The PDK used here is ASAP7 with modified .lib files: the timing, capacitance and power values were changed, while the .lef, .gds and wire RC files are unchanged. All results below are for the modified .lib, and differ from what the original PDK gives.

### src/rtl/uart_rx_pkg.sv
`default_nettype none
// ==== uart_rx_pkg : shared types and defaults for the UART RX controller | rev 1.0 ====
package uart_rx_pkg;

  localparam int unsigned DATA_W_DEF = 8;
  localparam int unsigned DEPTH_DEF  = 16;

  typedef struct packed {
    logic                  parity_err;
    logic                  frame_err;
    logic [DATA_W_DEF-1:0] data;
  } rx_entry_t;

  typedef enum logic [1:0] {
    T_IDLE    = 2'd0,
    T_COUNT   = 2'd1,
    T_EXPIRED = 2'd2
  } to_state_e;

endpackage
`default_nettype wire

### src/rtl/uart_rx_fifo.sv
`default_nettype none
// ==== uart_rx_fifo : synchronous first-word-fall-through FIFO with flush | rev 1.0 ====
module uart_rx_fifo #(
  parameter  int unsigned WIDTH = 10,
  parameter  int unsigned DEPTH = 16,
  localparam int unsigned AW    = $clog2(DEPTH),
  localparam int unsigned LVL_W = $clog2(DEPTH) + 1
) (
  input  logic             i_clk,
  input  logic             i_rst_n,
  input  logic             i_wr,
  input  logic [WIDTH-1:0] i_wdata,
  input  logic             i_rd,
  input  logic             i_flush,
  output logic [WIDTH-1:0] o_rdata,
  output logic             o_full,
  output logic             o_empty,
  output logic [LVL_W-1:0] o_level
);

  logic [WIDTH-1:0] mem_q [DEPTH];
  logic [AW-1:0]    wr_ptr_q, wr_ptr_d;
  logic [AW-1:0]    rd_ptr_q, rd_ptr_d;
  logic [LVL_W-1:0] level_q, level_d;

  always_comb begin
    wr_ptr_d = wr_ptr_q;
    rd_ptr_d = rd_ptr_q;
    level_d  = level_q;
    if (i_flush) begin
      wr_ptr_d = '0;
      rd_ptr_d = '0;
      level_d  = '0;
    end else begin
      if (i_wr) wr_ptr_d = wr_ptr_q + AW'(1);
      if (i_rd) rd_ptr_d = rd_ptr_q + AW'(1);
      // Simultaneous push and pop leaves the level unchanged.
      if (i_wr && !i_rd && level_q != LVL_W'(DEPTH)) level_d = level_q + LVL_W'(1);
      if (!i_wr && i_rd && level_q != '0)            level_d = level_q - LVL_W'(1);
    end
  end

  always_ff @(posedge i_clk or negedge i_rst_n) begin
    if (!i_rst_n) begin
      wr_ptr_q <= '0;
      rd_ptr_q <= '0;
      level_q  <= '0;
    end else begin
      wr_ptr_q <= wr_ptr_d;
      rd_ptr_q <= rd_ptr_d;
      level_q  <= level_d;
    end
  end

  always_ff @(posedge i_clk) begin
    if (i_wr && !i_flush) mem_q[wr_ptr_q] <= i_wdata;
  end

  assign o_full  = (level_q == LVL_W'(DEPTH));
  assign o_empty = (level_q == '0);
  assign o_level = level_q;
  assign o_rdata = o_empty ? '0 : mem_q[rd_ptr_q];

endmodule
`default_nettype wire

### src/rtl/uart_rx_ctrl.sv
`default_nettype none
// ==== uart_rx_ctrl : RX FIFO acceptance, sticky overrun, threshold/timeout IRQs | rev 1.0 ====
module uart_rx_ctrl
  import uart_rx_pkg::*;
#(
  parameter  int unsigned DATA_W = DATA_W_DEF,
  parameter  int unsigned DEPTH  = DEPTH_DEF,
  parameter  int unsigned TO_W   = 16,
  localparam int unsigned LVL_W  = $clog2(DEPTH) + 1
) (
  input  logic              i_clk,
  input  logic              i_rst_n,
  input  logic              i_rx_done,
  input  logic [DATA_W-1:0] i_rx_data,
  input  logic              i_frame_err,
  input  logic              i_parity_err,
  input  logic              i_rd_en,
  input  logic              i_flush,
  input  logic              i_clr_ovr,
  input  logic [LVL_W-1:0]  i_thresh,
  input  logic [TO_W-1:0]   i_timeout,
  output logic [DATA_W+1:0] o_rd_data,
  output logic              o_rx_empty,
  output logic              o_rx_full,
  output logic [LVL_W-1:0]  o_rx_level,
  output logic              o_overrun_flag,
  output logic              o_irq_thresh,
  output logic              o_irq_timeout,
  output logic              o_irq
);

  logic             full, empty;
  logic [LVL_W-1:0] level, level_nxt;
  logic             rd, wr, ovr_set, activity;
  logic             overrun_q, overrun_d;
  to_state_e        state_q, state_d;
  logic [TO_W-1:0]  cnt_q, cnt_d;
  logic [TO_W-1:0]  timeout_last;

  assign rd        = i_rd_en & ~empty;
  assign wr        = i_rx_done & ~i_flush & (~full | rd);
  assign ovr_set   = i_rx_done & full & ~rd & ~i_flush;
  assign activity  = wr | rd;
  assign level_nxt = i_flush ? '0 : level + LVL_W'(wr) - LVL_W'(rd);
  assign timeout_last = i_timeout - TO_W'(1);

  uart_rx_fifo #(
    .WIDTH (DATA_W + 2),
    .DEPTH (DEPTH)
  ) u_fifo (
    .i_clk   (i_clk),
    .i_rst_n (i_rst_n),
    .i_wr    (wr),
    .i_wdata ({i_parity_err, i_frame_err, i_rx_data}),
    .i_rd    (rd),
    .i_flush (i_flush),
    .o_rdata (o_rd_data),
    .o_full  (full),
    .o_empty (empty),
    .o_level (level)
  );

  // Set has priority over clear so a drop in the clearing cycle is not lost.
  always_comb begin
    overrun_d = overrun_q;
    if (ovr_set)        overrun_d = 1'b1;
    else if (i_clr_ovr) overrun_d = 1'b0;
  end

  // level_nxt already folds in flush, so "FIFO empties" covers the flush case.
  always_comb begin
    state_d = state_q;
    cnt_d   = cnt_q;
    unique case (state_q)
      T_IDLE: begin
        cnt_d = '0;
        if (i_timeout != '0 && level_nxt != '0) state_d = T_COUNT;
      end
      T_COUNT: begin
        if (level_nxt == '0 || i_timeout == '0) begin
          state_d = T_IDLE;
          cnt_d   = '0;
        end else if (activity) begin
          cnt_d = '0;
        end else if (cnt_q == timeout_last) begin
          state_d = T_EXPIRED;
          cnt_d   = '0;
        end else begin
          cnt_d = cnt_q + TO_W'(1);
        end
      end
      T_EXPIRED: begin
        cnt_d = '0;
        if (level_nxt == '0 || i_timeout == '0) state_d = T_IDLE;
        else if (activity)                      state_d = T_COUNT;
      end
      default: begin
        state_d = T_IDLE;
        cnt_d   = '0;
      end
    endcase
  end

  always_ff @(posedge i_clk or negedge i_rst_n) begin
    if (!i_rst_n) begin
      overrun_q <= 1'b0;
      state_q   <= T_IDLE;
      cnt_q     <= '0;
    end else begin
      overrun_q <= overrun_d;
      state_q   <= state_d;
      cnt_q     <= cnt_d;
    end
  end

  assign o_rx_empty     = empty;
  assign o_rx_full      = full;
  assign o_rx_level     = level;
  assign o_overrun_flag = overrun_q;
  assign o_irq_thresh   = (i_thresh != '0) && (level >= i_thresh);
  assign o_irq_timeout  = (state_q == T_EXPIRED);
  assign o_irq          = o_irq_thresh | o_irq_timeout | o_overrun_flag;

endmodule
`default_nettype wire
### config.mk
export PLATFORM = asap7
export DESIGN_NAME = uart_rx_ctrl
export DESIGN_NICKNAME = d
export VERILOG_FILES = /design/src/rtl/uart_rx_pkg.sv /design/src/rtl/uart_rx_fifo.sv /design/src/rtl/uart_rx_ctrl.sv
export SDC_FILE = /design/constraint.sdc
export NUM_CORES = 1
export LEC_CHECK = 0
export ABC_AREA = 1
export BC_NLDM_LIB_FILES = /design/modified/asap7sc7p5t_AO_RVT_FF_nldm_211120.lib /design/modified/asap7sc7p5t_INVBUF_RVT_FF_nldm_220122.lib /design/modified/asap7sc7p5t_OA_RVT_FF_nldm_211120.lib /design/modified/asap7sc7p5t_SIMPLE_RVT_FF_nldm_211120.lib /design/modified/asap7sc7p5t_SEQ_RVT_FF_nldm_220123.lib
export CAP_MARGIN = 20
export CORE_ASPECT_RATIO = 0.8
export CORE_UTILIZATION = 58
export CORNER = BC
export CTS_CLUSTER_DIAMETER = 8
export DETAILED_ROUTE_END_ITERATION = 12
export DONT_BUFFER_PORTS = 1
export PLACE_DENSITY = 0.79
export SLEW_MARGIN = 20
export SYNTH_ARGS = -nofsm -noshare
export SYNTH_HDL_FRONTEND = slang
export SYNTH_SLANG_ARGS = --single-unit
### constraint.sdc
# times in ps, capacitances in fF
create_clock -name i_clk -period 180 [get_ports i_clk]
set_input_delay 9 -clock i_clk [delete_from_list [all_inputs] [get_ports i_clk]]
set_output_delay 9 -clock i_clk [all_outputs]
set_load 3 [all_outputs]
### asap7_excerpts/config.mk
# Some lines of asap7/config.mk
# The design's config.mk overrides what is set with ?=.
export DONT_USE_CELLS          = *x1p*_ASAP7* *xp*_ASAP7*
export DONT_USE_CELLS          += SDF* ICG*
export IO_PLACER_H             ?= M4
export IO_PLACER_V             ?= M5
export MIN_ROUTING_LAYER       ?= M2
export MIN_CLK_ROUTING_LAYER   ?= M4
export MAX_ROUTING_LAYER       ?= M7
### asap7_excerpts/tech.lef
# Some lines of asap7/lef/asap7_tech_1x_201209.lef
LAYER M2
  TYPE ROUTING ;
  DIRECTION HORIZONTAL ;
  WIDTH 0.018 ;
  PITCH 0.045 0.036 ;
END M2
LAYER M3
  TYPE ROUTING ;
  DIRECTION VERTICAL ;
  PITCH 0.036 ;
  WIDTH 0.018 ;
END M3
LAYER M4
  TYPE ROUTING ;
  DIRECTION HORIZONTAL ;
  PITCH 0.048 ;
  WIDTH 0.024 ;
END M4
LAYER M5
  TYPE ROUTING ;
  DIRECTION VERTICAL ;
  PITCH 0.048 ;
  WIDTH 0.024 ;
END M5
LAYER M6
  TYPE ROUTING ;
  DIRECTION HORIZONTAL ;
  PITCH 0.064 ;
  WIDTH 0.032 ;
END M6
LAYER M7
  TYPE ROUTING ;
  DIRECTION VERTICAL ;
  PITCH 0.064 ;
  WIDTH 0.032 ;
  TYPE ROUTING ;
  DIRECTION VERTICAL ;
END M7
# Some lines of asap7/lef/asap7sc7p5t_28_R_1x_220121a.lef
SITE asap7sc7p5t
  CLASS CORE ;
  SIZE 0.054 BY 0.270 ;
END asap7sc7p5t
### asap7_excerpts/setRC.tcl
# Some lines of asap7/setRC.tcl
# Resistance in kohm and capacitance in fF, per um of wire. Final timing uses extracted values instead.
set_layer_rc -layer M2 -resistance 4.62311E-02 -capacitance 1.84542E-01
set_layer_rc -layer M3 -resistance 3.63251E-02 -capacitance 1.53955E-01
set_layer_rc -layer M4 -resistance 2.03083E-02 -capacitance 1.89434E-01
set_layer_rc -layer M5 -resistance 1.93005E-02 -capacitance 1.71593E-01
set_layer_rc -layer M6 -resistance 1.18619E-02 -capacitance 1.76146E-01
set_layer_rc -layer M7 -resistance 1.25311E-02 -capacitance 1.47030E-01
set_wire_rc -signal -resistance 3.23151E-02 -capacitance 1.73323E-01
set_wire_rc -clock -resistance 5.13971E-02 -capacitance 1.44549E-01
### asap7_excerpts/modified/cells.lib
/* modified .lib: these are not the original PDK's values */
/* Excerpt of the modified library that the flow read. Cells: for some kinds of gate, the type with
   the most total area after synthesis of the first run. Some cells of the worst setup path after
   layout of the first run are included. Some of that path's arcs have their delay table, with only
   the index points near the path's slews and loads. Where several tables fit an arc's edges, the
   slowest sets its delay; tables that set no delay on this path are left out. Further tables are
   examples, with their first few index points only. All files have the units and conditions of the
   first. Other cells, attributes and tables are omitted. */
/* /design/modified/asap7sc7p5t_AO_RVT_FF_nldm_211120.lib (modified) */
library (asap7sc7p5t_AO_RVT_FF_nldm_211120) {
  delay_model : table_lookup;
  capacitive_load_unit (1,ff);
  leakage_power_unit : "1pW";
  time_unit : "1ps";
  voltage_unit : "1V";
  input_threshold_pct_fall : 50;
  input_threshold_pct_rise : 50;
  nom_voltage : 0.77;
  output_threshold_pct_fall : 50;
  output_threshold_pct_rise : 50;
  slew_lower_threshold_pct_fall : 10;
  slew_lower_threshold_pct_rise : 10;
  slew_upper_threshold_pct_fall : 90;
  slew_upper_threshold_pct_rise : 90;
  lu_table_template (delay_template_7x7_x1) {
    variable_1 : input_net_transition;
    variable_2 : total_output_net_capacitance;
  }
  power_lut_template (power_template_7x7_x1) {
    variable_1 : input_transition_time;
    variable_2 : total_output_net_capacitance;
  }
  cell (AO21x1_ASAP7_75t_R) {
    area : 0.08748;
    leakage_power () {
      value : 105.799;
    }
    pin (Y) {
      direction : output;
      function : "(A1 * A2) + (B)";
      internal_power () {
        related_pin : "B";
        when : "(!A1 * !A2)";
        rise_power (power_template_7x7_x1) {
          index_1 ("5, 10");
          index_2 ("0.72, 1.44");
          values ( \
            "0.113352, 0.118685", \
            "0.10791, 0.112298" \
          );
        }
      }
    }
    pin (A1) {
      direction : input;
      capacitance : 0.514607;
    }
    pin (A2) {
      direction : input;
      capacitance : 0.526364;
    }
    pin (B) {
      direction : input;
      capacitance : 0.526604;
    }
  }
  cell (AOI21x1_ASAP7_75t_R) {
    area : 0.11664;
    pin (Y) {
      direction : output;
      function : "(!A1 * !B) + (!A2 * !B)";
      timing () {
        related_pin : "B";
        timing_sense : negative_unate;
        timing_type : combinational;
        when : "(A1 * !A2)";
        cell_rise (delay_template_7x7_x1) {
          index_1 ("10, 20");
          index_2 ("1.44, 2.88, 5.76");
          values ( \
            "12.607, 16.9037, 25.3865", \
            "15.9329, 20.5641, 29.085" \
          );
        }
      }
    }
    pin (A1) {
      direction : input;
      capacitance : 1.02903;
    }
    pin (A2) {
      direction : input;
      capacitance : 0.904509;
    }
    pin (B) {
      direction : input;
      capacitance : 1.03054;
    }
  }
}
/* /design/modified/asap7sc7p5t_INVBUF_RVT_FF_nldm_220122.lib (modified) */
library (asap7sc7p5t_INVBUF_RVT_FF_nldm_211120) {
  lu_table_template (delay_template_7x7_x1) {
    variable_1 : input_net_transition;
    variable_2 : total_output_net_capacitance;
  }
  cell (BUFx2_ASAP7_75t_R) {
    area : 0.0729;
    leakage_power () {
      value : 189.613;
    }
    pin (Y) {
      direction : output;
      function : "A";
    }
    pin (A) {
      direction : input;
      capacitance : 0.663598;
    }
  }
  cell (BUFx6f_ASAP7_75t_R) {
    area : 0.1458;
    pin (Y) {
      direction : output;
      function : "A";
      timing () {
        related_pin : "A";
        timing_sense : positive_unate;
        timing_type : combinational;
        cell_fall (delay_template_7x7_x1) {
          index_1 ("5, 10, 20");
          index_2 ("2.88, 5.76, 11.52, 23.04");
          values ( \
            "9.79616, 11.1661, 13.4683, 17.5523", \
            "11.2267, 12.5866, 14.9058, 18.9816", \
            "13.8101, 15.1911, 17.4678, 21.5413" \
          );
        }
      }
    }
    pin (A) {
      direction : input;
      capacitance : 1.53313;
    }
  }
  cell (INVx1_ASAP7_75t_R) {
    area : 0.04374;
    leakage_power () {
      value : 46.315;
    }
    pin (Y) {
      direction : output;
      function : "!A";
    }
    pin (A) {
      direction : input;
      capacitance : 0.519624;
    }
  }
  cell (INVx2_ASAP7_75t_R) {
    area : 0.05832;
    pin (Y) {
      direction : output;
      function : "!A";
      timing () {
        related_pin : "A";
        timing_sense : negative_unate;
        timing_type : combinational;
        cell_rise (delay_template_7x7_x1) {
          index_1 ("5, 10, 20");
          index_2 ("2.88, 5.76");
          values ( \
            "7.79204, 12.2021", \
            "9.72337, 14.0567", \
            "12.8397, 18.0563" \
          );
        }
      }
    }
    pin (A) {
      direction : input;
      capacitance : 1.00354;
    }
  }
}
/* /design/modified/asap7sc7p5t_OA_RVT_FF_nldm_211120.lib (modified) */
library (asap7sc7p5t_OA_RVT_FF_nldm_211120) {
  lu_table_template (delay_template_7x7_x1) {
    variable_1 : input_net_transition;
    variable_2 : total_output_net_capacitance;
  }
  cell (OA21x2_ASAP7_75t_R) {
    area : 0.10206;
    leakage_power () {
      value : 151.543;
    }
    pin (Y) {
      direction : output;
      function : "(A1 * B) + (A2 * B)";
    }
    pin (A1) {
      direction : input;
      capacitance : 0.562705;
    }
    pin (A2) {
      direction : input;
      capacitance : 0.590126;
    }
    pin (B) {
      direction : input;
      capacitance : 0.579052;
    }
  }
  cell (OAI21x1_ASAP7_75t_R) {
    area : 0.11664;
    pin (Y) {
      direction : output;
      function : "(!A1 * !A2) + (!B)";
      timing () {
        related_pin : "A1";
        timing_sense : negative_unate;
        timing_type : combinational;
        cell_fall (delay_template_7x7_x1) {
          index_1 ("5, 10");
          index_2 ("0.72, 1.44, 2.88");
          values ( \
            "3.85927, 4.88796, 6.86703", \
            "4.36165, 5.49622, 7.51948" \
          );
        }
      }
    }
    pin (A1) {
      direction : input;
      capacitance : 1.12768;
    }
    pin (A2) {
      direction : input;
      capacitance : 0.981817;
    }
    pin (B) {
      direction : input;
      capacitance : 1.25479;
    }
  }
}
/* /design/modified/asap7sc7p5t_SIMPLE_RVT_FF_nldm_211120.lib (modified) */
library (asap7sc7p5t_SIMPLE_RVT_FF_nldm_250407) {
  lu_table_template (delay_template_7x7) {
    variable_1 : input_net_transition;
    variable_2 : total_output_net_capacitance;
  }
  power_lut_template (power_template_7x7) {
    variable_1 : input_transition_time;
    variable_2 : total_output_net_capacitance;
  }
  cell (AND2x2_ASAP7_75t_R) {
    area : 0.08748;
    cell_leakage_power : 210.196;
    leakage_power () {
      value : 210.196;
    }
    pin (Y) {
      direction : output;
      function : "(A * B)";
      timing () {
        related_pin : "A";
        timing_sense : positive_unate;
        timing_type : combinational;
        cell_rise (delay_template_7x7) {
          index_1 ("5, 10");
          index_2 ("1.44, 2.88");
          values ( \
            "16.2724, 19.0587", \
            "17.3585, 20.1422" \
          );
        }
      }
    }
    pin (A) {
      direction : input;
      capacitance : 0.480698;
    }
    pin (B) {
      direction : input;
      capacitance : 0.490459;
    }
  }
  cell (FAx1_ASAP7_75t_R) {
    area : 0.20412;
    cell_leakage_power : 237.051;
    leakage_power () {
      value : 237.051;
    }
    pin (CON) {
      direction : output;
      function : "(!A * !B) + (!A * !CI) + (!B * !CI)";
      timing () {
        related_pin : "A";
        timing_sense : negative_unate;
        timing_type : combinational;
        cell_rise (delay_template_7x7) {
          index_1 ("5, 10");
          index_2 ("0.72, 1.44, 2.88");
          values ( \
            "10.3941, 13.1912, 18.724", \
            "11.3963, 14.2028, 19.752" \
          );
        }
      }
    }
    pin (SN) {
      direction : output;
      function : "(A * B * !CI) + (A * !B * CI) + (!A * B * CI) + (!A * !B * !CI)";
    }
    pin (A) {
      direction : input;
      capacitance : 2.08415;
    }
    pin (B) {
      direction : input;
      capacitance : 2.28682;
    }
    pin (CI) {
      direction : input;
      capacitance : 1.68432;
    }
  }
  cell (NAND2x1_ASAP7_75t_R) {
    area : 0.08748;
    cell_leakage_power : 136.553;
    leakage_power () {
      value : 136.553;
    }
    pin (Y) {
      direction : output;
      function : "(!A) + (!B)";
      timing () {
        related_pin : "A";
        timing_sense : negative_unate;
        timing_type : combinational;
        cell_rise (delay_template_7x7) {
          index_1 ("5, 10, 20");
          index_2 ("0.72, 1.44");
          values ( \
            "8.37534, 10.5378", \
            "10.1455, 12.3209", \
            "13.2778, 15.8662" \
          );
        }
      }
    }
    pin (A) {
      direction : input;
      capacitance : 0.809235;
    }
    pin (B) {
      direction : input;
      capacitance : 0.810412;
    }
  }
  cell (NOR2x1_ASAP7_75t_R) {
    area : 0.08748;
    cell_leakage_power : 55.0475;
    leakage_power () {
      value : 55.0475;
    }
    pin (Y) {
      direction : output;
      function : "(!A * !B)";
      timing () {
        related_pin : "A";
        timing_sense : negative_unate;
        timing_type : combinational;
        cell_rise (delay_template_7x7) {
          index_1 ("5, 10, 20");
          index_2 ("0.72, 1.44");
          values ( \
            "4.87375, 6.23068", \
            "5.74918, 7.14942", \
            "6.87701, 8.54648" \
          );
        }
      }
      internal_power () {
        related_pin : "B";
        rise_power (power_template_7x7) {
          index_1 ("5, 10");
          index_2 ("0.72, 1.44, 2.88");
          values ( \
            "0.86251, 0.882443, 0.898474", \
            "0.840348, 0.856879, 0.878663" \
          );
        }
      }
    }
    pin (A) {
      direction : input;
      capacitance : 1.13302;
    }
    pin (B) {
      direction : input;
      capacitance : 1.14836;
    }
  }
  cell (OR4x1_ASAP7_75t_R) {
    area : 0.10206;
    cell_leakage_power : 80.5823;
    leakage_power () {
      value : 80.5823;
    }
    pin (Y) {
      direction : output;
      function : "(A) + (B) + (C) + (D)";
      timing () {
        related_pin : "A";
        timing_sense : positive_unate;
        timing_type : combinational;
        cell_rise (delay_template_7x7) {
          index_1 ("5, 10");
          index_2 ("0.72, 1.44");
          values ( \
            "10.3712, 12.5125", \
            "11.853, 13.997" \
          );
        }
      }
    }
    pin (A) {
      direction : input;
      capacitance : 0.637222;
    }
    pin (B) {
      direction : input;
      capacitance : 0.595236;
    }
    pin (C) {
      direction : input;
      capacitance : 0.593964;
    }
    pin (D) {
      direction : input;
      capacitance : 0.61153;
    }
  }
  cell (TIEHIx1_ASAP7_75t_R) {
    area : 0.04374;
    cell_leakage_power : 1.26268;
    leakage_power () {
      value : 1.26268;
    }
    pin (H) {
      direction : output;
      function : "1";
    }
  }
  cell (XOR2x2_ASAP7_75t_R) {
    area : 0.16038;
    cell_leakage_power : 269.701;
    leakage_power () {
      value : 269.701;
    }
    pin (Y) {
      direction : output;
      function : "(A * !B) + (!A * B)";
      timing () {
        related_pin : "A";
        timing_sense : non_unate;
        timing_type : combinational;
        cell_rise (delay_template_7x7) {
          index_1 ("5, 10, 20");
          index_2 ("1.44, 2.88");
          values ( \
            "23.4709, 26.0977", \
            "24.9618, 27.5928", \
            "27.5547, 30.1879" \
          );
        }
      }
    }
    pin (A) {
      direction : input;
      capacitance : 1.12528;
    }
    pin (B) {
      direction : input;
      capacitance : 1.22237;
    }
  }
}
/* /design/modified/asap7sc7p5t_SEQ_RVT_FF_nldm_220123.lib (modified) */
library (asap7sc7p5t_SEQ_RVT_FF_nldm_220123) {
  lu_table_template (delay_template_7x7) {
    variable_1 : input_net_transition;
    variable_2 : total_output_net_capacitance;
  }
  power_lut_template (passive_power_template_7x1) {
    variable_1 : input_transition_time;
  }
  cell (DFFASRHQNx1_ASAP7_75t_R) {
    area : 0.37908;
    pin (QN) {
      direction : output;
      function : "IQN";
      timing () {
        related_pin : "CLK";
        timing_sense : non_unate;
        timing_type : rising_edge;
        cell_rise (delay_template_7x7) {
          index_1 ("5, 10, 20");
          index_2 ("2.88, 5.76");
          values ( \
            "33.8029, 40.8679", \
            "34.9184, 41.9819", \
            "36.895, 43.9607" \
          );
        }
      }
    }
    pin (CLK) {
      direction : input;
      capacitance : 0.543404;
    }
    pin (D) {
      direction : input;
      capacitance : 0.673303;
    }
    pin (RESETN) {
      direction : input;
      capacitance : 0.867142;
    }
    pin (SETN) {
      direction : input;
      capacitance : 1.25762;
    }
    ff (IQN,IQNN) {
      clear : "!SETN";
      clocked_on : "CLK";
      next_state : "!D";
      preset : "!RESETN";
    }
  }
  cell (DFFHQNx1_ASAP7_75t_R) {
    area : 0.2916;
    leakage_power () {
      value : 251.666;
    }
    pin (QN) {
      direction : output;
      function : "IQN";
    }
    pin (CLK) {
      direction : input;
      capacitance : 0.563771;
      internal_power () {
        when : "(!D * !QN)";
        fall_power (passive_power_template_7x1) {
          index_1 ("5, 10, 20");
          values ( \
            "1.10951, 1.10055, 1.09258" \
          );
        }
      }
    }
    pin (D) {
      direction : input;
      capacitance : 0.671058;
    }
    ff (IQN,IQNN) {
      clocked_on : "CLK";
      next_state : "!D";
    }
  }
}
The following results are with the modified .lib, not the original.
=== Word level (Yosys, flattened, before mapping) ===
Memory sizes are Yosys's and may differ from the RTL's.
Cells that the tools add are included.
W data, S select, Z words.

* Memories kept: 1
* Bits in writable memories: 160
* Bits in latches: 0
* Flip-flop bits (word level): 32
* Memory bits (read-only): 0
* Output and inout bits: 21

* Divide/modulo/power cells: 0
* $mul: 0
* Add/subtract/negate cells: 8
* Bitwise gates (word level): 14
* $lt $le $gt $ge: 1
* Multiplexer cells: 24
* Shift-type cells: 0
* Reductions and logical operators: 24
* Eq/ne operators: 9

{| class="wikitable"
|+ Memory list
! memory !! words !! bits a word !! read ports !! clocked after memory_dff !! wr ports !! line !! text
|-
| u_fifo.mem_q || 16 || 10 || 1 || 0 || 1 || uart_rx_fifo.sv:21 || <nowiki>logic [WIDTH-1:0] mem_q [DEPTH];</nowiki>
|}

{| class="wikitable"
|+ Operators with widths
! operator !! number
|-
| $mux W16 || 4
|-
| $mux W5 || 4
|-
| $add A16 B1 Y16 const B || 1
|-
| $eq A16 B16 Y1 || 1
|-
| $logic_not A16 Y1 || 1
|-
| $mux W4 || 4
|-
| $reduce_bool A16 Y1 || 1
|-
| $sub A16 B1 Y16 const B || 1
|-
| $reduce_bool A5 Y1 || 3
|-
| $mux W2 || 6
|-
| $logic_not A5 Y1 || 2
|-
| $mux W10 || 1
|-
| $add A4 B1 Y4 const B || 2
|-
| $logic_and A1 B1 Y1 || 7
|-
| $and A1 B1 Y1 || 6
|-
| $ne A3 B3 Y1 const B || 2
|-
| $pmux W2 S3 || 1
|-
| $reduce_bool A2 Y1 || 3
|-
| $add A5 B1 Y5 || 1
|-
| $add A5 B1 Y5 const B || 1
|-
| $eq A5 B5 Y1 const B || 1
|-
| $ge A5 B5 Y1 || 1
|-
| $ne A5 B5 Y1 const B || 1
|-
| $sub A5 B1 Y5 || 1
|-
| 13 further kinds || 24
|}

=== Logic depth before layout (Yosys ltp) ===
Gate-level depths: netlist of the first run.

* Word-level depth: 12
* Gate-level depth with buffers: 15

=== Hierarchy ===
From an unflattened synthesis of the first run, not the netlist that was laid out.

* Cells, all modules: 1242
* Area total of the unflattened synthesis: 156.545 sq um

{| class="wikitable"
|+ Modules (own cells, without submodules)
! module !! cells each !! instances !! area each (sq um)
|-
| uart_rx_fifo || 978 || 1 || 123.026
|-
| uart_rx_ctrl || 264 || 1 || 33.519
|}

=== Least setup slack after synthesis of the first run ===
No wires, ideal clock.

* Path type: flip-flop to flip-flop
* From: reg u_fifo.level_q[1], in the netlist u_fifo.o_level[1]
* To: reg state_q[0]
* Arrival time: 189.6 ps
* Stages on the path, launching flop included: 14
* Setup slack: -20.2 ps
* Path through: DFFASRHQNx1 NAND2x1 NOR2x1 NAND2x1 OAI21x1 INVx3 NOR2x1 INVx3 NOR2x1 INVx1 OAI21x1 INVx1 OAI21x1 INVx2

* Cells in the longest elaborated chain, start to end: 12
* Elaborated cells on any way between the ends: 23
* Those cells by class: add/sub: 2; eq/ne: 5; mux: 4; bitwise: 6; reduce/logical: 6

{| class="wikitable"
|+ RTL lines
! element !! line !! text
|-
| start: declaration || uart_rx_fifo.sv:24 || <nowiki>logic [LVL_W-1:0] level_q, level_d;</nowiki>
|-
| start signal: assignment || uart_rx_fifo.sv:51 || <nowiki>level_q <= level_d;</nowiki>
|-
| $logic_not A5 Y1 || uart_rx_fifo.sv:60 || <nowiki>assign o_empty = (level_q == '0);</nowiki>
|-
| $not A1 Y1 || uart_rx_ctrl.sv:40 || <nowiki>assign rd = i_rd_en & ~empty;</nowiki>
|-
| $and A1 B1 Y1 || uart_rx_ctrl.sv:40 ||
|-
| $or A1 B1 Y1 || uart_rx_ctrl.sv:41 || <nowiki>assign wr = i_rx_done & ~i_flush & (~full | rd);</nowiki>
|-
| $and A1 B1 Y1 || uart_rx_ctrl.sv:41 ||
|-
| $add A5 B1 Y5 || uart_rx_ctrl.sv:44 || <nowiki>assign level_nxt = i_flush ? '0 : level + LVL_W'(wr) - LVL_W'(rd);</nowiki>
|-
| $sub A5 B1 Y5 || uart_rx_ctrl.sv:44 ||
|-
| $mux W5 || uart_rx_ctrl.sv:44 ||
|-
| $logic_not A5 Y1 or $reduce_bool A5 Y1 (tied branches) || uart_rx_ctrl.sv:80, uart_rx_ctrl.sv:94, uart_rx_ctrl.sv:77 ||
|-
| $logic_or A1 B1 Y1 or $logic_and A1 B1 Y1 (tied branches) || uart_rx_ctrl.sv:80, uart_rx_ctrl.sv:94, uart_rx_ctrl.sv:77 ||
|-
| $ne A3 B3 Y1 (no source line), or another cell as far along || -- ||
|-
| $reduce_and A4 Y1 (no source line) or $pmux W2 S3 (tied branches) || -- ||
|-
| end signal: assignment || uart_rx_ctrl.sv:111 || <nowiki>state_q <= state_d;</nowiki>
|-
| end: declaration || uart_rx_ctrl.sv:36 || <nowiki>to_state_e state_q, state_d;</nowiki>
|}

Parallel ways exist; a longest one is shown, timed or not.
A chain may end at the register's enable or synchronous reset.

=== Final worst setup path of the first run ===
* From: reg u_fifo.rd_ptr_q[1]
* To: out o_rd_data[1]

* Cells in the longest elaborated chain, start to end: 2

{| class="wikitable"
|+ RTL lines
! element !! line !! text
|-
| start: declaration || uart_rx_fifo.sv:23 || <nowiki>logic [AW-1:0] rd_ptr_q, rd_ptr_d;</nowiki>
|-
| start signal: assignment || uart_rx_fifo.sv:50 || <nowiki>rd_ptr_q <= rd_ptr_d;</nowiki>
|-
| $mem_v2 Z16 W10 || -- ||
|-
| $mux W10 || uart_rx_fifo.sv:62 || <nowiki>assign o_rdata = o_empty ? '0 : mem_q[rd_ptr_q];</nowiki>
|-
| end: declaration || uart_rx_ctrl.sv:22 || <nowiki>output logic [DATA_W+1:0] o_rd_data,</nowiki>
|}

No other way between the ends.

=== Cells and area after synthesis of the first run, for the excerpt's cell types ===
{| class="wikitable"
|+ Cells by type
! library cell !! number !! area (sq um)
|-
| DFFHQNx1 || 160 || 46.656
|-
| NOR2x1 || 171 || 14.959
|-
| AO21x1 || 147 || 12.860
|-
| DFFASRHQNx1 || 32 || 12.131
|-
| NAND2x1 || 118 || 10.323
|-
| OA21x2 || 96 || 9.798
|-
| INVx1 || 199 || 8.704
|-
| OAI21x1 || 43 || 5.016
|-
| BUFx2 || 62 || 4.520
|-
| AOI21x1 || 21 || 2.449
|-
| XOR2x2 || 13 || 2.085
|-
| AND2x2 || 9 || 0.787
|-
| OR4x1 || 7 || 0.714
|-
| INVx2 || 8 || 0.467
|-
| FAx1 || 1 || 0.204
|-
| TIEHIx1 || 1 || 0.044
|-
| types not in the excerpt (23) || 137 || 19.406
|-
| total || 1225 || 151.122
|}

=== Cell delays on the worst setup path of the routed design of the first run ===
Extracted parasitics: loads include the wires, and delays are computed at the effective capacitance, not at the whole load.

* Path type: flip-flop to output port
* Clock arrival at the launching flip-flop: 54.5 ps

{| class="wikitable"
|+ Arc by arc
! library cell !! pins !! edges !! input wire delay (ps) !! input slew (ps) !! fanout !! output load (fF) !! arc delay (ps)
|-
| DFFASRHQNx1 || CLK -> QN || rise -> rise || 0.0 || 11.8 || 4 || 5.55 || 41.4
|-
| BUFx3 || A -> Y || rise -> rise || 0.9 || 32.1 || 2 || 4.50 || 17.5
|-
| INVx4 || A -> Y || rise -> fall || 1.0 || 11.8 || 3 || 4.31 || 7.8
|-
| BUFx6f || A -> Y || fall -> fall || 0.4 || 10.3 || 8 || 6.47 || 12.2
|-
| AO21x1 || B -> Y || fall -> fall || 1.5 || 9.4 || 1 || 1.28 || 20.3
|-
| AOI21x1 || B -> Y || fall -> rise || 0.1 || 11.5 || 1 || 1.93 || 14.5
|-
| OA21x2 || A2 -> Y || rise -> rise || 0.4 || 26.1 || 1 || 0.67 || 12.8
|-
| OA21x2 || B -> Y || rise -> rise || 0.0 || 4.8 || 1 || 1.25 || 10.6
|-
| OAI21x1 || A1 -> Y || rise -> fall || 0.1 || 5.4 || 1 || 1.93 || 5.5
|-
| INVx2 || A -> Y || fall -> rise || 0.4 || 13.2 || 1 || 3.20 || 11.1
|}

* Arrival time: 213.5 ps
* Required time: 171.0 ps
* Setup slack: -42.5 ps

The following results are with the modified .lib, not the original.
==> reports/results.txt, run 1 <==
Hpwl dp - 2170 um
Final setup TNS - -1826 ps
CTS buffer count - 17
Status - complete, but fails checks
Critical Path RT - 171 ps
Max_slew headroom - 62.5%
Post-DP Area - 160 um2
Yosys reg bits - 192
Initial Utilization - 58.7%
Post-layout util - 71.0%
Crit end category - output port
Failing checks - setup timing
Tightest Hold Check Type - input pin to register
CP max FO - 8
Number of I/O pins - 58
Largest net degree at the start of global routing - 33
Die area - 329 um2
Post-route ant nets - 0
Via density - 7.43
CORE AREA - 257 um2
Clock-pin transition on the worst setup and hold timing paths - 15 ps
Synthesis Warnings - 1
Die height - 16.4 um
First-pass GRT wire length - 4970 um
Diode count - 0
Remaining DRCs - 0
Seq/Total Area, Yosys - 38.9%
Via count - 11500
RSZ-0062 raised after global routing - true
Clock root buffer - BUFx4
Setup violators final - 192
Final period util - 124%
Post-synthesis cell count - 1225
H-Tree Level Count - 4
Fraction of layout cells with a size suffix above 1 - 36.9%
Clk buf depth - 2
Area Overhead vs Synth - 20.9%
Final Hold Viols - 0
Critical path type - register to output port
FP Rows - 53
Fmax - 4.49 GHz
Starting DRT DRC Count - 300
Drt pass-1 iters - 6
CP arrival - 213 ps
Share of flip-flops with an asynchronous set or reset - 16.7%
Least-Margin Pin Slew - 120 ps
Min cycle time layout - 222 ps
Mean Syn Cell Area - 0.123 um2
Element type at the critical path start - register
WL per Instance - 2.31 um
Global-route usage over all layers - 11.8%
IO buf count - 0
Post-synth top area cell - DFFHQNx1
Cell area after layout - 183 um2
Setup slack after layout - -42.5 ps
Most frequent cells after synthesis - INVx1 (199), NOR2x1 (171), DFFHQNx1 (160), AO21x1 (147), NAND2x1 (118)
Worst-Skew Late Latency - 56 ps
Post-Route WL - 3570 um
Pleak - 0.216 uW
Synth area leaders - DFFHQNx1 (31%), NOR2x1 (9.9%), AO21x1 (8.5%)
Clk sinks - 192
RePlAce Congestion - 0.569
Count leader, synth - INVx1
Fin Clk Skew - 4.72 ps
CP max stage delay - 41 ps
Die width - 20.0 um
CTS tree - built
Slew Viols, Final - 0
Commonest register cell after synthesis - DFFHQNx1
Pwr/cell area - 41500 nW/um2
Yosys top cell area share - 30.9%
Peak VDD IR - 13700 uV
Worst path slowest cell - DFFASRHQNx1
Max-capacitance violation count - 0
Final global-route overflow total - 0
Nets - 1466
Synth unique cells - 39
Number of global-route vias before repair - 9774
Mapped cell area - 151 um2
Crit path top cell by count - OA21x2
Crit path cell chain - BUFx3 > INVx4 > BUFx6f > AO21x1 > AOI21x1 > OA21x2 > OA21x2 > OAI21x1 > INVx2
==> worst max-delay path: cells and delay by family (launching register included) <==
family,cells,cell delay [ps]
buf+inv,4,49
compound gates,5,64
flops,1,41
==> metal layers <==
layer / GRT usage [%] / routed length, um
M7: 0 / 0
M6: 0 / 0
M5: 1.93 / 67
M4: 3.32 / 516
M3: 21.7 / 1690
M2: 30.7 / 1290
==> final cells by class <==
cell class                 count  area (um2)
multi-input combinational    758        82.8
tie                           32        1.40
tap                          106        3.09
fill                        1224        74.6
clock buffer                  24        4.75
sequential                   192        58.8
timing repair buffer         217        21.2
inverter                     210        9.84
clock inverter                 7       0.919
==> what timing repair did <==
item                                   4_1_cts  5_1_grt
setup buffers                                8       16
gates cloned                                 4       27
setup endpoints to repair                   28      195
hold buffers                                79        1
pin swaps                                   17       28
endpoints found under the hold margin      121        5
resized for setup                           34      127
==> registers in the layout, indices dropped and copies added, names as in the netlist <==
signal and cells:
u_fifo.wr_ptr_q 4, state_q 2, u_fifo.o_level 5, u_fifo.rd_ptr_q 4, u_fifo.mem_q 160, cnt_q 16, o_overrun_flag 1
==> worst paths after layout <==
path / slack (ps) / cells past startpoint / end / start
setup / recovery: -42 / 9 / o_rd_data[1] / u_fifo.rd_ptr_q[1]$_DFFE_PN0P_
hold / removal: 2 / 7 / cnt_q[5]$_DFF_PN0_ / i_timeout[0]
setup reg to reg: -17 / 11 / u_fifo.mem_q[1][4]$_DFFE_PP_ / u_fifo.o_level[3]$_DFFE_PN0P_
hold reg to reg: 34 / 2 / u_fifo.mem_q[12][3]$_DFFE_PP_ / u_fifo.mem_q[12][3]$_DFFE_PP_
max in group asynchronous: 138 / 5 / cnt_q[10]$_DFF_PN0_ / i_rst_n
min in group asynchronous: 3 / 5 / u_fifo.o_level[4]$_DFFE_PN0P_ / i_rst_n
==> where the power goes <==
group | switching, uW | internal [uW]
Sequential | 114 | 2790
Clock | 660 | 907
Combinational | 1480 | 1640
==> placed cells by master (no fill, tap or decap), types with 5 or more instances in the layout <==
master / synthesis / routed
AND2x2: 9 / 6
AND3x1: 6 / 5
AO21x1: 147 / 146
AO221x1: 41 / 41
AOI21x1: 21 / 21
BUFx10: 0 / 16
BUFx2: 62 / 88
BUFx3: 1 / 73
BUFx6f: 0 / 52
DFFASRHQNx1: 32 / 32
DFFHQNx1: 160 / 160
INVx1: 199 / 179
INVx2: 8 / 20
INVx3: 2 / 8
INVx5: 0 / 5
NAND2x1: 118 / 48
NAND2x2: 5 / 75
NOR2x1: 171 / 165
NOR2x2: 13 / 19
NOR3x1: 16 / 16
OA211x2: 24 / 24
OA21x2: 96 / 96
OAI21x1: 43 / 43
OR4x1: 7 / 7
TIEHIx1: 1 / 32
XOR2x2: 13 / 13
==> kinds of logic (layout without fill, tap and decap cells) <==
family / after synthesis / in the layout / synth area share, %
flops: 192 / 192 / 38.9
compound gates: 383 / 383 / 26.8
buf+inv: 274 / 458 / 9.45
simple gates: 358 / 358 / 23.0
other cells: 1 / 32 / 0.0289
fa+ha+maj: 1 / 1 / 0.135
xor+xnor: 16 / 16 / 1.70
==> through the flow <==
step	total power, uW	hold slack, ps	setup slack (ps)	instances
3_5_place_dp	5580	-2.07	-1.69	1380
4_1_cts	7290	0.402	-41.7	1502
6_report	7580	1.79	-42.5	1546
5_1_grt	7730	1.54	-49.1	1546
2_1_floorplan	5140	-3.34	-15.7	1256
3_3_place_gp	5560	-1.99	2.06	1380
(Power assumes the default switching activity.)
==> run 2: changes to the inputs <==
Settings changed: CELL_PAD_IN_SITES_DETAIL_PLACEMENT set to 0, CELL_PAD_IN_SITES_GLOBAL_PLACEMENT set to 1, CORE_MARGIN set to 1, CORE_UTILIZATION 58 to 46, PLACE_DENSITY 0.79 to not set, PLACE_DENSITY_LB_ADDON set to 0.1.
The following results are with the modified .lib, not the original.
==> run 2 against run 1 <==
The flow still finishes with violations (setup timing). First-iteration DRC count increased by 6.0%. Largest cell class unchanged. Sequential share of layout area decreased by 0.63 points. Routed wire length increased by 5.6%. Combinational power increased by 3%. Clock skew decreased by 0.77 ps. Largest power group unchanged. Cell area increased by 2.0%. Clock power about the same. Register-to-register slack got worse by 9 ps. Final cell count increased by 2.0%. Critical path depth decreased by 1. Die area increased by 23%. Highest routed layer unchanged. Power increased by 1.5%.
==> reports/results.txt, run 2 (same netlist as run 1, synthesis figures left out) <==
CORE AREA - 322 um2 (+25%)
Top reg by flops - u_fifo.mem_q
Critical path type - register to output port
Hold WS - 3.43 ps (+1.63 ps)
Critical Path RT - 171 ps (about the same)
Via count - 11300 (-2.1%)
Final global-route overflow total - 0 (unchanged)
Crit path from - u_fifo.rd_ptr_q[0]$_DFFE_PN0P_
Max reg flops - 160 (unchanged)
Fmax - 4.36 GHz (-3.0%)
Post-route ant nets - 0 (unchanged)
CTS tree - built
Non-Filler Instances - 1577 (+2.0%)
Worst-Skew Late Latency - 58 ps (about the same)
Die area - 405 um2 (+23%)
RSZ-0062 raised after global routing - true
Via density - 7.14 (-4.0%)
Min cycle time layout - 229 ps (+6.83 ps)
Tightest Hold Check Type - input pin to register
Setup slack after layout - -49.3 ps (-6.83 ps)
FILL cells - 1755 (+43%)
Slew Viols, Final - 0 (unchanged)
Drt pass-1 iters - 4 (-2)
Diode count - 0 (unchanged)
Fraction of layout cells with a size suffix above 1 - 38.0% (+1.0 points)
Starting DRT DRC Count - 318 (+6.0%)
Hpwl dp - 2280 um (+4.8%)
RePlAce Congestion - 0.535 (-6.0%)
Crit end category - output port
Pleak - 0.223 uW (+3.3%)
Clock-pin transition on the worst setup and hold timing paths - 13 ps (-2 ps)
M4 WL - 343 um (-34%)
Failing checks - setup timing
R2r setup slk - -27 ps (-9 ps)
R2r startpoint - u_fifo.o_level[2]$_DFFE_PN0P_
H-Tree Level Count - 4 (unchanged)
Inst Count DP - 1393 (+0.94%)
Wl on M2 - 1700 um (+31%)
Clk sinks - 192 (unchanged)
IO buf count - 0 (unchanged)
Die height - 18.2 um (+11%)
Status - complete, but fails checks
Die width - 22.3 um (+11%)
Global-route usage over all layers - 9.98% (-1.8 points)
Final period util - 127% (+3.8 points)
CTS buffer count - 17 (unchanged)
Least-Margin Pin Slew - 121 ps (+0.951 ps)
Initial Utilization - 47.0% (-12 points)
Setup violators final - 192 (unchanged)
Peak VDD IR - 13100 uV (-4.2%)
Clk buf depth - 2 (unchanged)
Fin Clk Skew - 3.95 ps (-0.768 ps)
Commonest non-fill, non-tap cell in the layout - INVx1
Post-Route WL - 3760 um (+5.6%)
WL per Instance - 2.39 um (+3.5%)
Hold Crit Depth - 3 (-4)
R2R depth - 14 (+3)
Clock root buffer - BUFx4
CP max FO - 7 (-1)
Remaining DRCs - 0 (unchanged)
Pwr/cell area - 41300 nW/um2 (-0.52%)
FP Rows - 59 (+11%)
Commonest non-fill, non-tap cells in the layout - INVx1 (178), NOR2x1 (164), DFFHQNx1 (160)
Largest net degree at the start of global routing - 33 (unchanged)
Number of global-route vias before repair - 9169 (-6.2%)
Max-capacitance violation count - 0 (unchanged)
M3 Wirelength - 1640 um (-2.8%)
Area Overhead vs Synth - 23.3%
Final Hold Viols - 0 (unchanged)
CP endpoint - o_rd_data[3]
Max_slew headroom - 62.2% (-0.30 points)
Nets - 1484 (+1.2%)
CP arrival - 220 ps (+7 ps)
Number of I/O pins - 58 (unchanged)
Reg2reg end - u_fifo.mem_q[12][1]$_DFFE_PP_
Element type at the critical path start - register
First-pass GRT wire length - 5040 um (+1.5%)
[run 2: how the worst min path moves through the flow]
| stage | from | endpoint |
|---|---|---|
| final | i_parity_err | u_fifo.mem_q[5][9]$_DFFE_PP_ |
| after global routing | i_rx_data[6] | u_fifo.mem_q[1][6]$_DFFE_PP_ |
| after CTS | i_rx_data[0] | u_fifo.mem_q[13][0]$_DFFE_PP_ |
| after detailed placement | i_rst_n | o_overrun_flag$_DFFE_PN0P_ |
| after global placement | i_rst_n | o_overrun_flag$_DFFE_PN0P_ |
| after floorplan | i_rst_n | cnt_q[0]$_DFF_PN0_ |
[run 2: per-layer routing]
layer	GRT usage, %	vias up	share of wire, %
M1	-	4365	-
M2	28.4	6189	45
M3	16.2	624	44
M4	2.20	74	9.1
M5	2.39	0	2.2
M6	0	0	0
M7	0	-	0
[run 2: worst max-delay path, stage by stage, from the launching register on]
cell and delay (ps):
DFFASRHQNx1 40, BUFx6f 17, BUFx12f 14, NOR2x1 5
AO21x1 21, AO221x1 24, OA211x2 19, OAI21x1 7
INVx2 9
[run 2: layout make-up]
cell class | instances | area (um2) | share of cell area [%]
flip-flops and latches | 192 | 58.8 | 31.5
repair buffers | 235 | 23.3 | 12.5
inverters | 210 | 9.83 | 5.27
tie cells | 32 | 1.40 | 0.751
multi-input cells | 758 | 82.9 | 44.5
clock inverters | 10 | 2.13 | 1.14
well taps | 118 | 3.44 | 1.85
clock buffers | 22 | 4.56 | 2.45
[run 2: through the flow]
step	total power (uW)	setup slack, ps	TNS (ps)	util, %	area (um2)
6_report	7690	-49.3	-3560	57.9	186
5_1_grt	7870	-54.9	-4693	57.9	186
4_1_cts	7500	-48.5	-1888	54.6	176
3_5_place_dp	5730	-5.63	-6.75	49.9	161
3_3_place_gp	5730	-5.63	-5.63	49.9	161
2_1_floorplan	5140	-15.7	-788	-	154
[run 2: repair_timing]
| action | in CTS | in global routing |
|---|---|---|
| setup buffers | 12 | 20 |
| setup endpoints to repair | 30 | 194 |
| hold endpoints to repair | 122 | 1 |
| cloned | 3 | 31 |
| hold buffers | 86 | 1 |
| pin swaps | 21 | 42 |
| gates resized for setup | 27 | 159 |
[run 2: report_power, final]
part | total (uW) | internal [uW] | switching (uW)
Sequential | 2900 | 2790 | 115
Combinational | 3200 | 1700 | 1500
Clock | 1590 | 905 | 686
